**src/rtl/logic_issue.sv**
```systemverilog
// Decode/issue stage feeding the logic unit (AND/OR/XOR) through a 2-entry skid buffer.
// Optional macro LOGIC_ISSUE_INVB_EN enables Zbb ANDN/ORN/XNOR (operand B inverted).
module logic_issue #(
  parameter int unsigned XLEN = 32
) (
  input  logic            clk,
  input  logic            rst,
  input  logic            instr_valid,
  output logic            instr_ready,
  input  logic [XLEN-1:0] instr,
  input  logic [XLEN-1:0] rs1_data,
  input  logic [XLEN-1:0] rs2_data,
  output logic            ex_valid,
  input  logic            ex_ready,
  output logic [XLEN-1:0] logic_A,
  output logic [XLEN-1:0] logic_B,
  output logic [1:0]      logic_op,
  output logic [4:0]      rd_addr,
  output logic            illegal
);

  localparam int unsigned IMM_W = 12;
  localparam logic [6:0] OPC_OP     = 7'b0110011;
  localparam logic [6:0] OPC_OP_IMM = 7'b0010011;
  localparam logic [6:0] F7_BASE    = 7'b0000000;
`ifdef LOGIC_ISSUE_INVB_EN
  localparam logic [6:0] F7_INVB    = 7'b0100000;
`endif

  logic [6:0]      w_opcode;
  logic [2:0]      w_f3;
  logic [6:0]      w_f7;
  logic [1:0]      w_f3_op;
  logic            w_f3_ok;
  logic [XLEN-1:0] w_imm;
  logic [XLEN-1:0] w_dec_a;
  logic [XLEN-1:0] w_dec_b;
  logic [1:0]      w_dec_op;
  logic            w_dec_ill;
  logic            w_accept;
  logic            w_issue;
  logic            w_unused;

  logic            r_ready;
  logic            r_main_valid;
  logic [XLEN-1:0] r_main_a;
  logic [XLEN-1:0] r_main_b;
  logic [1:0]      r_main_op;
  logic [4:0]      r_main_rd;
  logic            r_main_ill;
  logic            r_skid_full;
  logic [XLEN-1:0] r_skid_a;
  logic [XLEN-1:0] r_skid_b;
  logic [1:0]      r_skid_op;
  logic [4:0]      r_skid_rd;
  logic            r_skid_ill;

  assign w_opcode = instr[6:0];
  assign w_f3     = instr[14:12];
  assign w_f7     = instr[31:25];
  assign w_imm    = {{(XLEN-IMM_W){instr[31]}}, instr[31:20]};
  assign w_unused = ^instr[19:15];

  // funct3 to logic-unit opcode
  always_comb begin
    w_f3_op = 2'b11;
    w_f3_ok = 1'b1;
    case (w_f3)
      3'b111:  w_f3_op = 2'b00;
      3'b110:  w_f3_op = 2'b01;
      3'b100:  w_f3_op = 2'b10;
      default: w_f3_ok = 1'b0;
    endcase
  end

  // Operand/opcode decode; unsupported words become a zero-operand "none" op
  always_comb begin
    w_dec_a   = '0;
    w_dec_b   = '0;
    w_dec_op  = 2'b11;
    w_dec_ill = 1'b1;
    if (w_f3_ok) begin
      if (w_opcode == OPC_OP && w_f7 == F7_BASE) begin
        w_dec_a   = rs1_data;
        w_dec_b   = rs2_data;
        w_dec_op  = w_f3_op;
        w_dec_ill = 1'b0;
      end
`ifdef LOGIC_ISSUE_INVB_EN
      else if (w_opcode == OPC_OP && w_f7 == F7_INVB) begin
        w_dec_a   = rs1_data;
        w_dec_b   = ~rs2_data;
        w_dec_op  = w_f3_op;
        w_dec_ill = 1'b0;
      end
`endif
      else if (w_opcode == OPC_OP_IMM) begin
        w_dec_a   = rs1_data;
        w_dec_b   = w_imm;
        w_dec_op  = w_f3_op;
        w_dec_ill = 1'b0;
      end
    end
  end

  assign w_accept = instr_valid & r_ready;
  assign w_issue  = r_main_valid & ex_ready;

  // Main/skid buffer; ready is registered so ex_ready never reaches instr_ready
  always_ff @(posedge clk) begin
    if (rst) begin
      r_ready      <= 1'b0;
      r_main_valid <= 1'b0;
      r_main_a     <= '0;
      r_main_b     <= '0;
      r_main_op    <= 2'b00;
      r_main_rd    <= 5'd0;
      r_main_ill   <= 1'b0;
      r_skid_full  <= 1'b0;
      r_skid_a     <= '0;
      r_skid_b     <= '0;
      r_skid_op    <= 2'b00;
      r_skid_rd    <= 5'd0;
      r_skid_ill   <= 1'b0;
    end else begin
      r_ready <= 1'b1;
      if (r_skid_full) begin
        if (w_issue) begin
          r_main_a    <= r_skid_a;
          r_main_b    <= r_skid_b;
          r_main_op   <= r_skid_op;
          r_main_rd   <= r_skid_rd;
          r_main_ill  <= r_skid_ill;
          r_skid_full <= 1'b0;
        end else begin
          r_ready <= 1'b0;
        end
      end else if (w_accept) begin
        if (!r_main_valid || w_issue) begin
          r_main_valid <= 1'b1;
          r_main_a     <= w_dec_a;
          r_main_b     <= w_dec_b;
          r_main_op    <= w_dec_op;
          r_main_rd    <= instr[11:7];
          r_main_ill   <= w_dec_ill;
        end else begin
          r_skid_full <= 1'b1;
          r_skid_a    <= w_dec_a;
          r_skid_b    <= w_dec_b;
          r_skid_op   <= w_dec_op;
          r_skid_rd   <= instr[11:7];
          r_skid_ill  <= w_dec_ill;
          r_ready     <= 1'b0;
        end
      end else if (w_issue) begin
        r_main_valid <= 1'b0;
      end
    end
  end

  assign instr_ready = r_ready;
  assign ex_valid    = r_main_valid;
  assign logic_A     = r_main_a;
  assign logic_B     = r_main_b;
  assign logic_op    = r_main_op;
  assign rd_addr     = r_main_rd;
  assign illegal     = r_main_ill;

endmodule

```
**config.mk**
```make
export PLATFORM = ihp-sg13g2
export DESIGN_NAME = logic_issue
export DESIGN_NICKNAME = d
export VERILOG_FILES = /design/src/rtl/logic_issue.sv
export SDC_FILE = /design/constraint.sdc
export NUM_CORES = 1
export LEC_CHECK = 0
export BUFFER_PORTS_ARGS = -buffer_cell sg13g2_buf_2
export CORE_MARGIN = 35
export CORE_UTILIZATION = 55
export DETAILED_ROUTE_END_ITERATION = 16
export GPL_TIMING_DRIVEN = 0
export PLACE_DENSITY = 0.78
export SYNTH_ARGS = -nofsm -noshare
export SYNTH_HDL_FRONTEND = slang
export SYNTH_SLANG_ARGS = --single-unit
```
**constraint.sdc**
```tcl
create_clock -name clk -period 3.1 [get_ports clk]
set_input_delay 0.31 -clock clk [delete_from_list [all_inputs] [get_ports clk]]
set_output_delay 0.31 -clock clk [all_outputs]
set_load 0.02 [all_outputs]
```
**ihp-sg13g2_excerpts/config.mk**
```make
# From ihp-sg13g2/config.mk (excerpt)
# The design's config.mk overrides what is set with ?=.
export DONT_USE_CELLS += \
sg13g2_lgcp_1 \
sg13g2_sighold \
sg13g2_slgcp_1 \
sg13g2_dfrbp_2
export CORE_MARGIN ?= 17.5
export PLACE_DENSITY ?= 0.65
export MIN_ROUTING_LAYER    ?= Metal2
export MAX_ROUTING_LAYER    ?= Metal5
```
**ihp-sg13g2_excerpts/tech.lef**
```lef
# From ihp-sg13g2/lef/sg13g2_tech.lef (excerpt)
LAYER Metal1
  TYPE ROUTING ;
  DIRECTION HORIZONTAL ;
  PITCH 0.42 ;
  WIDTH 0.16 ;
END Metal1
LAYER Metal2
  TYPE ROUTING ;
  DIRECTION VERTICAL ;
  PITCH 0.48 ;
  WIDTH 0.20 ;
END Metal2
LAYER Metal3
  TYPE ROUTING ;
  DIRECTION HORIZONTAL ;
  PITCH 0.42 ;
  WIDTH 0.20 ;
END Metal3
LAYER Metal4
  TYPE ROUTING ;
  DIRECTION VERTICAL ;
  PITCH 0.48 ;
  WIDTH 0.20 ;
END Metal4
LAYER Metal5
  TYPE ROUTING ;
  DIRECTION HORIZONTAL ;
  PITCH 0.42 ;
  WIDTH 0.20 ;
END Metal5
# From ihp-sg13g2/lef/sg13g2_stdcell.lef (excerpt)
SITE CoreSite
  CLASS CORE ;
  SIZE 0.48 BY 3.78 ;
END CoreSite
```
**ihp-sg13g2_excerpts/setRC.tcl**
```tcl
# From ihp-sg13g2/setRC.tcl (excerpt)
# kohm/um and pF/um, for estimates until the routed wires are extracted.
set_layer_rc -layer Metal2 -resistance 2.53519E-03 -capacitance 1.69121E-04
set_layer_rc -layer Metal3 -resistance 1.54329E-03 -capacitance 1.82832E-04
set_layer_rc -layer Metal4 -resistance 6.31424E-04 -capacitance 1.66454E-04
set_layer_rc -layer Metal5 -resistance 6.84051E-04 -capacitance 8.57431E-05
set_wire_rc -signal -resistance 2.07259E-03 -capacitance 1.73072E-04
set_wire_rc -clock -resistance 2.48603E-03 -capacitance 1.44812E-04
```
**ihp-sg13g2_excerpts/cells.lib**
```liberty
/* Excerpt of the cell library that the flow read, with its values unchanged. It holds, for a
   selection of cell families, the type with the most instances after synthesis. It also covers part
   of the worst setup path after synthesis. Some of that path's arcs have their delay table, with
   only the index points near the path's slews and loads. Of an arc's conditions, only those that
   set its delay on the path are kept. Further tables are examples, with their first few index
   points only. Everything else is left out. */
/* ihp-sg13g2/lib/sg13g2_stdcell_typ_1p20V_25C.lib */
library (sg13g2_stdcell_typ_1p20V_25C) {
  delay_model : table_lookup;
  capacitive_load_unit (1,pf);
  leakage_power_unit : "1pW";
  time_unit : "1ns";
  voltage_unit : "1V";
  nom_temperature : 25;
  nom_voltage : 1.2;
  operating_conditions (sg13g2_stdcell_typ_1p20V_25C) {
    process : 1;
    temperature : 25;
    voltage : 1.2;
  }
  power_lut_template (POWER_7x7ds1) {
    variable_1 : input_transition_time;
    variable_2 : total_output_net_capacitance;
  }
  lu_table_template (TIMING_DELAY_7x7ds1) {
    variable_1 : input_net_transition;
    variable_2 : total_output_net_capacitance;
  }
  power_lut_template (passive_POWER_7x1ds1) {
    variable_1 : input_transition_time;
  }
  cell (sg13g2_a21oi_1) {
    area : 9.072;
    cell_leakage_power : 114.477;
    pin (Y) {
      direction : "output";
      function : "!((A1*A2)+B1)";
      internal_power () {
        related_pin : "B1";
        rise_power (POWER_7x7ds1) {
          index_1 ("0.0186, 0.0966");
          index_2 ("0.001, 0.0234, 0.039");
          values ( \
            "0.00220478, 0.00264468, 0.0026041", \
            "0.00214634, 0.00240001, 0.00244723" \
          );
        }
      }
    }
    pin (A1) {
      direction : "input";
      capacitance : 0.00301392;
    }
    pin (A2) {
      direction : "input";
      capacitance : 0.00304949;
    }
    pin (B1) {
      direction : "input";
      capacitance : 0.00287829;
    }
  }
  cell (sg13g2_buf_1) {
    area : 7.2576;
    cell_leakage_power : 110.317;
    pin (X) {
      direction : "output";
      function : "A";
    }
    pin (A) {
      direction : "input";
      capacitance : 0.00226339;
    }
  }
  cell (sg13g2_buf_8) {
    area : 23.5872;
    pin (X) {
      direction : "output";
      function : "A";
      timing () {
        related_pin : "A";
        timing_sense : positive_unate;
        timing_type : combinational;
        cell_rise (TIMING_DELAY_7x7ds1) {
          index_1 ("0.174, 0.3294, 0.6408, 1.263");
          index_2 ("0.001, 0.1872");
          values ( \
            "0.118276, 0.194256", \
            "0.153844, 0.234287", \
            "0.202884, 0.292883", \
            "0.269509, 0.377137" \
          );
        }
      }
    }
    pin (A) {
      direction : "input";
      capacitance : 0.00856578;
    }
  }
  cell (sg13g2_dfrbpq_1) {
    area : 48.9888;
    cell_leakage_power : 510.516;
    pin (Q) {
      direction : "output";
      function : "IQ";
    }
    pin (CLK) {
      direction : "input";
      capacitance : 0.00276968;
      internal_power () {
        rise_power (passive_POWER_7x1ds1) {
          index_1 ("0.0186, 0.0966");
          values ( \
            "0.0110468, 0.0106605" \
          );
        }
      }
    }
    pin (D) {
      direction : "input";
      capacitance : 0.00141962;
    }
    pin (RESET_B) {
      direction : "input";
      capacitance : 0.00508666;
    }
    ff (IQ,IQN) {
      clear : "RESET_B'";
      clocked_on : "CLK";
      next_state : "D";
    }
  }
  cell (sg13g2_nand2_1) {
    area : 7.2576;
    cell_leakage_power : 81.2456;
    pin (Y) {
      direction : "output";
      function : "!(A*B)";
    }
    pin (A) {
      direction : "input";
      capacitance : 0.00288593;
    }
    pin (B) {
      direction : "input";
      capacitance : 0.00297812;
    }
  }
  cell (sg13g2_nand3b_1) {
    area : 12.7008;
    pin (Y) {
      direction : "output";
      function : "!(!A_N*B*C)";
      timing () {
        related_pin : "A_N";
        timing_sense : positive_unate;
        timing_type : combinational;
        cell_fall (TIMING_DELAY_7x7ds1) {
          index_1 ("0.0186, 0.0966");
          index_2 ("0.001, 0.0234, 0.039");
          values ( \
            "0.0761481, 0.214057, 0.307378", \
            "0.107709, 0.245637, 0.339225" \
          );
        }
      }
    }
    pin (A_N) {
      direction : "input";
      capacitance : 0.00222256;
    }
    pin (B) {
      direction : "input";
      capacitance : 0.00297309;
    }
    pin (C) {
      direction : "input";
      capacitance : 0.00298984;
    }
  }
  cell (sg13g2_nor4_2) {
    area : 21.7728;
    pin (Y) {
      direction : "output";
      function : "!(A+B+C+D)";
      timing () {
        related_pin : "C";
        timing_sense : negative_unate;
        timing_type : combinational;
        cell_rise (TIMING_DELAY_7x7ds1) {
          index_1 ("0.0186, 0.0966");
          index_2 ("0.001, 0.0468");
          values ( \
            "0.0914896, 0.366506", \
            "0.115165, 0.392629" \
          );
        }
      }
    }
    pin (A) {
      direction : "input";
      capacitance : 0.00575888;
    }
    pin (B) {
      direction : "input";
      capacitance : 0.00571716;
    }
    pin (C) {
      direction : "input";
      capacitance : 0.00567206;
    }
    pin (D) {
      direction : "input";
      capacitance : 0.00553397;
    }
  }
  cell (sg13g2_o21ai_1) {
    area : 9.072;
    cell_leakage_power : 126.64;
    pin (Y) {
      direction : "output";
      function : "!((A1+A2)*B1)";
      timing () {
        related_pin : "B1";
        timing_sense : negative_unate;
        timing_type : combinational;
        when : "(!A1 * A2)";
        cell_rise (TIMING_DELAY_7x7ds1) {
          index_1 ("0.0186, 0.0966");
          index_2 ("0.001, 0.0234");
          values ( \
            "0.0262113, 0.103863", \
            "0.049992, 0.147256" \
          );
        }
      }
    }
    pin (A1) {
      direction : "input";
      capacitance : 0.00337155;
    }
    pin (A2) {
      direction : "input";
      capacitance : 0.0033406;
    }
    pin (B1) {
      direction : "input";
      capacitance : 0.00320963;
    }
  }
  cell (sg13g2_or4_1) {
    area : 14.5152;
    pin (X) {
      direction : "output";
      function : "(A+B+C+D)";
      timing () {
        related_pin : "D";
        timing_sense : positive_unate;
        timing_type : combinational;
        cell_fall (TIMING_DELAY_7x7ds1) {
          index_1 ("0.0186, 0.0966");
          index_2 ("0.001, 0.0234");
          values ( \
            "0.140717, 0.227439", \
            "0.166576, 0.253652" \
          );
        }
      }
    }
    pin (A) {
      direction : "input";
      capacitance : 0.00258785;
    }
    pin (B) {
      direction : "input";
      capacitance : 0.00249715;
    }
    pin (C) {
      direction : "input";
      capacitance : 0.00246439;
    }
    pin (D) {
      direction : "input";
      capacitance : 0.00238229;
    }
  }
}
```
Cells and area after synthesis, for the excerpt's cell types
Instances and area
  dfrbpq_1: count 147, area of all instances 7201.4 um^2
  nand2_1: count 112, area of all instances 812.9 um^2
  a21oi_1: count 96, area of all instances 870.9 um^2
  o21ai_1: count 79, area of all instances 716.7 um^2
  buf_1: count 60, area of all instances 435.5 um^2
  buf_8: count 3, area of all instances 70.8 um^2
  nor4_2: count 2, area of all instances 43.5 um^2
  or4_1: count 2, area of all instances 29.0 um^2
  nand3b_1: count 2, area of all instances 25.4 um^2
  types not in the excerpt (17): count 276, area of all instances 2844.6 um^2
  all cells: count 779, area of all instances 13050.6 um^2

Slew, load and delay along the worst setup path after synthesis
OpenSTA, ideal clock, no wires.
Launch
  kind: input to register
  arrival at the input port: 0.3100 ns
Arc by arc
  nand3b_1: timing arc A_N->Y, transitions fall->fall, input slew 0.0000 ns, output load 0.0023 pF, cell delay 0.0765 ns, output arrival 0.3865 ns
  or4_1: timing arc D->X, transitions fall->fall, input slew 0.0468 ns, output load 0.0022 pF, cell delay 0.1549 ns, output arrival 0.5414 ns
  buf_1: timing arc A->X, transitions fall->fall, input slew 0.0397 ns, output load 0.0281 pF, cell delay 0.1277 ns, output arrival 0.6691 ns
  nor4_2: timing arc C->Y, transitions fall->rise, input slew 0.0940 ns, output load 0.0324 pF, cell delay 0.3046 ns, output arrival 0.9737 ns
  buf_8: timing arc A->X, transitions rise->rise, input slew 0.3295 ns, output load 0.0310 pF, cell delay 0.1668 ns, output arrival 1.1406 ns
  nand2b_1: timing arc B->Y, transitions rise->fall, input slew 0.0427 ns, output load 0.0031 pF, cell delay 0.0544 ns, output arrival 1.1949 ns
  o21ai_1: timing arc B1->Y, transitions fall->rise, input slew 0.0356 ns, output load 0.0014 pF, cell delay 0.0329 ns, output arrival 1.2278 ns
At the end point
  arrival time: 1.2278 ns
  data required time: 2.9717 ns
  slack: 1.7438 ns

==> flow_summary.ini <==
[timing]
fin_skew_ns = 0.007676
hold_viol = 0
max_freq_mhz = 512.3
worst_pin_slew_ns = 0.4468
grt_setup_unrepaired = false
setup_violations = 0
period_minus_slack_ns = 1.952
post-route-period-util_pct = 62.97
relSlewSlack_pct = 82.18
fin_setup_tns_ns = 0
slew_violations = 0
layout_setup_ws_ns = 1.148
drv_fanout = 1

[clock_network]
cts_tree = done
cts_buffers = 49
cts_setup_buffers = 0
cts_hold_buf = 0
insertion_delay_ns = 0.37
cts_sinks = 147
cts_max_level = 5
clk_path_buf_depth = 3
clk_pin_slew_ns = 0.03
post_cts.resized_instances = 0
cts_root_buffer = buf_8

[floorplanning]
die_w_um = 224.0
design.die.area_um2 = 50190
fp.coreArea_um2 = 23220
n_tap_cell = 0
start_util_pct = 56.20
io_pins = 174
core.rowCount = 40
die_h_um = 224.0

[grt]
antenna_found_initial = 0
grt_usage_pct = 9.005
grt_pass1_wl_um = 51720
overflow = 0
grt_pass1_vias = 7042
grt_max_degree = 17

[synth]
synth_cells = 779
synth_top_flop_cell = dfrbpq_1
ys_types = 26
synth_warnings = 1
synth.largest_area_cell = dfrbpq_1
yosysSeqAreaShare_pct = 55.18
yosys-top-cells-count = dfrbpq_1, nand2_1, a21oi_1, o21ai_1, nand3_1
yosys-top-cells-area = dfrbpq_1, a21oi_1, nand2_1, a21o_1, o21ai_1
synth.avg_cell_area_um2 = 16.75
synth_top_area_share_pct = 55.18
syn_area_um2 = 13050
ys_seq_elements = 147
synth.most_common_cell = dfrbpq_1

[power]
powerDensity_nw_per_um2 = 291.2
finalPower_mw = 5.148
seqPwrFrac_pct = 51.0
power_leakage_nw = 457.4
vdd_drop_max_v = 0.003632
internal_power_mw = 4.267
switching_share_pct = 17.11
comb_power_share_pct = 5.6
clkPwrFrac_pct = 43.4
p_sw_uw = 880.6

[placement]
pre_cts_ws_ns = 1.156
port-buffer-count = 166
gp_congestion = 0.5408
hpwl_um = 27700
placed_area_um2 = 16100

[worst_setup_path]
worst-endpoint-arrival_ns = 2.18
end_kind = flop
critical_path_required_ns = 3.33
cp-start-kind = flop
cp_max_fo = 8
path_class = reg2reg

[min_path]
hold_class = in2reg

[finish]
nFillCells = 1064
antennaDiodeCount = 0
area_delta_synth_final_pct = 35.45
fin_area_um2 = 17680
drive_above_1_share_pct = 19.92
nets = 1309

[outcome]
status = complete, but fails checks
violations = max-fanout violations

[routing]
vias_per_cell = 5.656
drt_pass1_iterations = 5
vias = 6900
ant_nets = 0
dr.first_iter.drc_count = 410
drc = 0
routed_wl_um = 35000
wl_per_cell_um = 28.69

[run]
drv_cap = 0
[final cells by class]
class	count	area (µm²)	share of cell area [%]
tie	147	1067	6.035
clock inverter	13	70.76	0.4003
sequential	147	7201	40.74
buffer	76	635.0	3.592
multi-input combinational	540	5126	29.00
timing repair buffer	233	1992	11.27
clock buffer	49	1504	8.509
inverter	15	81.65	0.4619
[worst max-delay path: stages, from the launching register on]
cell and delay (ns):
dfrbpq_1 0.17, buf_4 0.07, buf_1 0.12, nand3b_1 0.12, buf_2 0.11, a21o_1 0.12, buf_4 0.11, nor4_2 0.41
buf_8 0.18, buf_1 0.25, nand2b_2 0.08, o21ai_1 0.06
[metrics by stage]
step | cells | utilization (%) | hold WS (ns)
3_3_place_gp | 1091 | 67.24 | 0.2688
3_5_place_dp | 1158 | 69.34 | 0.2730
5_1_grt | 1220 | 76.12 | 0.07798
6_report | 1220 | 76.12 | 0.1073
4_1_cts | 1220 | 76.12 | 0.08495
2_1_floorplan | 925 | - | 0.2598
[cells by family (layout without fill, tap and decap cells)]
group / Yosys count / after routing / share of synthesized area (%)
other: 1 / 147 / 0.05561
DFF: 147 / 147 / 55.18
muxes: 5 / 5 / 0.6951
buffers and inverters: 91 / 386 / 5.492
AOI/OAI and AO/OA: 243 / 243 / 18.63
and+or+nand+nor: 292 / 292 / 19.95
[power groups by stage]
stage | Combinational [mW] | Sequential, mW | Clock [mW]
final | 0.288 | 2.63 | 2.23
after global routing | 0.317 | 2.63 | 2.34
after CTS | 0.285 | 2.63 | 2.23
after detailed placement | 0.283 | 2.65 | 0
after global placement | 0.263 | 2.65 | 0
after floorplan | 0.127 | 2.67 | 0
[registers in the layout (all words and copies together) (netlist names), 2 cells and up]
signal / count
logic_A: 32
r_skid_a: 32
r_skid_b: 32
r_skid_rd: 5
logic_B: 32
r_skid_op: 2
logic_op: 2
rd_addr: 5
[cell usage in the layout, fill, tap and decap left out, drive strengths merged, types with 3 or more instances in the layout]
cell type and count:
a21o 57, a21oi 96, a22oi 11, and3 22, buf 358, dfrbpq 147, inv 28, mux2 5
nand2 112, nand2b 24, nand3 75, nor2 18, nor2b 16, nor3 10, nor4 7, o21ai 79
or2 3, tiehi 147
[worst paths after layout]
path	endpoint	startpoint	cells after the start	slack, ns
max reg2reg	logic_B[15]$_SDFFE_PP0P_	r_skid_full$_SDFF_PP0_	11	1.15
min	r_skid_a[21]$_SDFFE_PP0P_	rs1_data[21]	3	0.11
min reg2reg	r_skid_a[0]$_SDFFE_PP0P_	r_skid_a[0]$_SDFFE_PP0P_	2	0.28
max	logic_B[15]$_SDFFE_PP0P_	r_skid_full$_SDFF_PP0_	11	1.15
[layer usage]
metal / vias to the layer above / wire length (µm) / share of wire [%] / global-route usage [%]
Metal4: 5 / 1003 / 2.9 / 0.02538
Metal5: - / 18 / 0.051 / 0
Metal2: 3188 / 18140 / 52 / 22.13
Metal1: 3537 / - / - / -
Metal3: 170 / 15840 / 45 / 14.62
(Power assumes the default switching activity.)
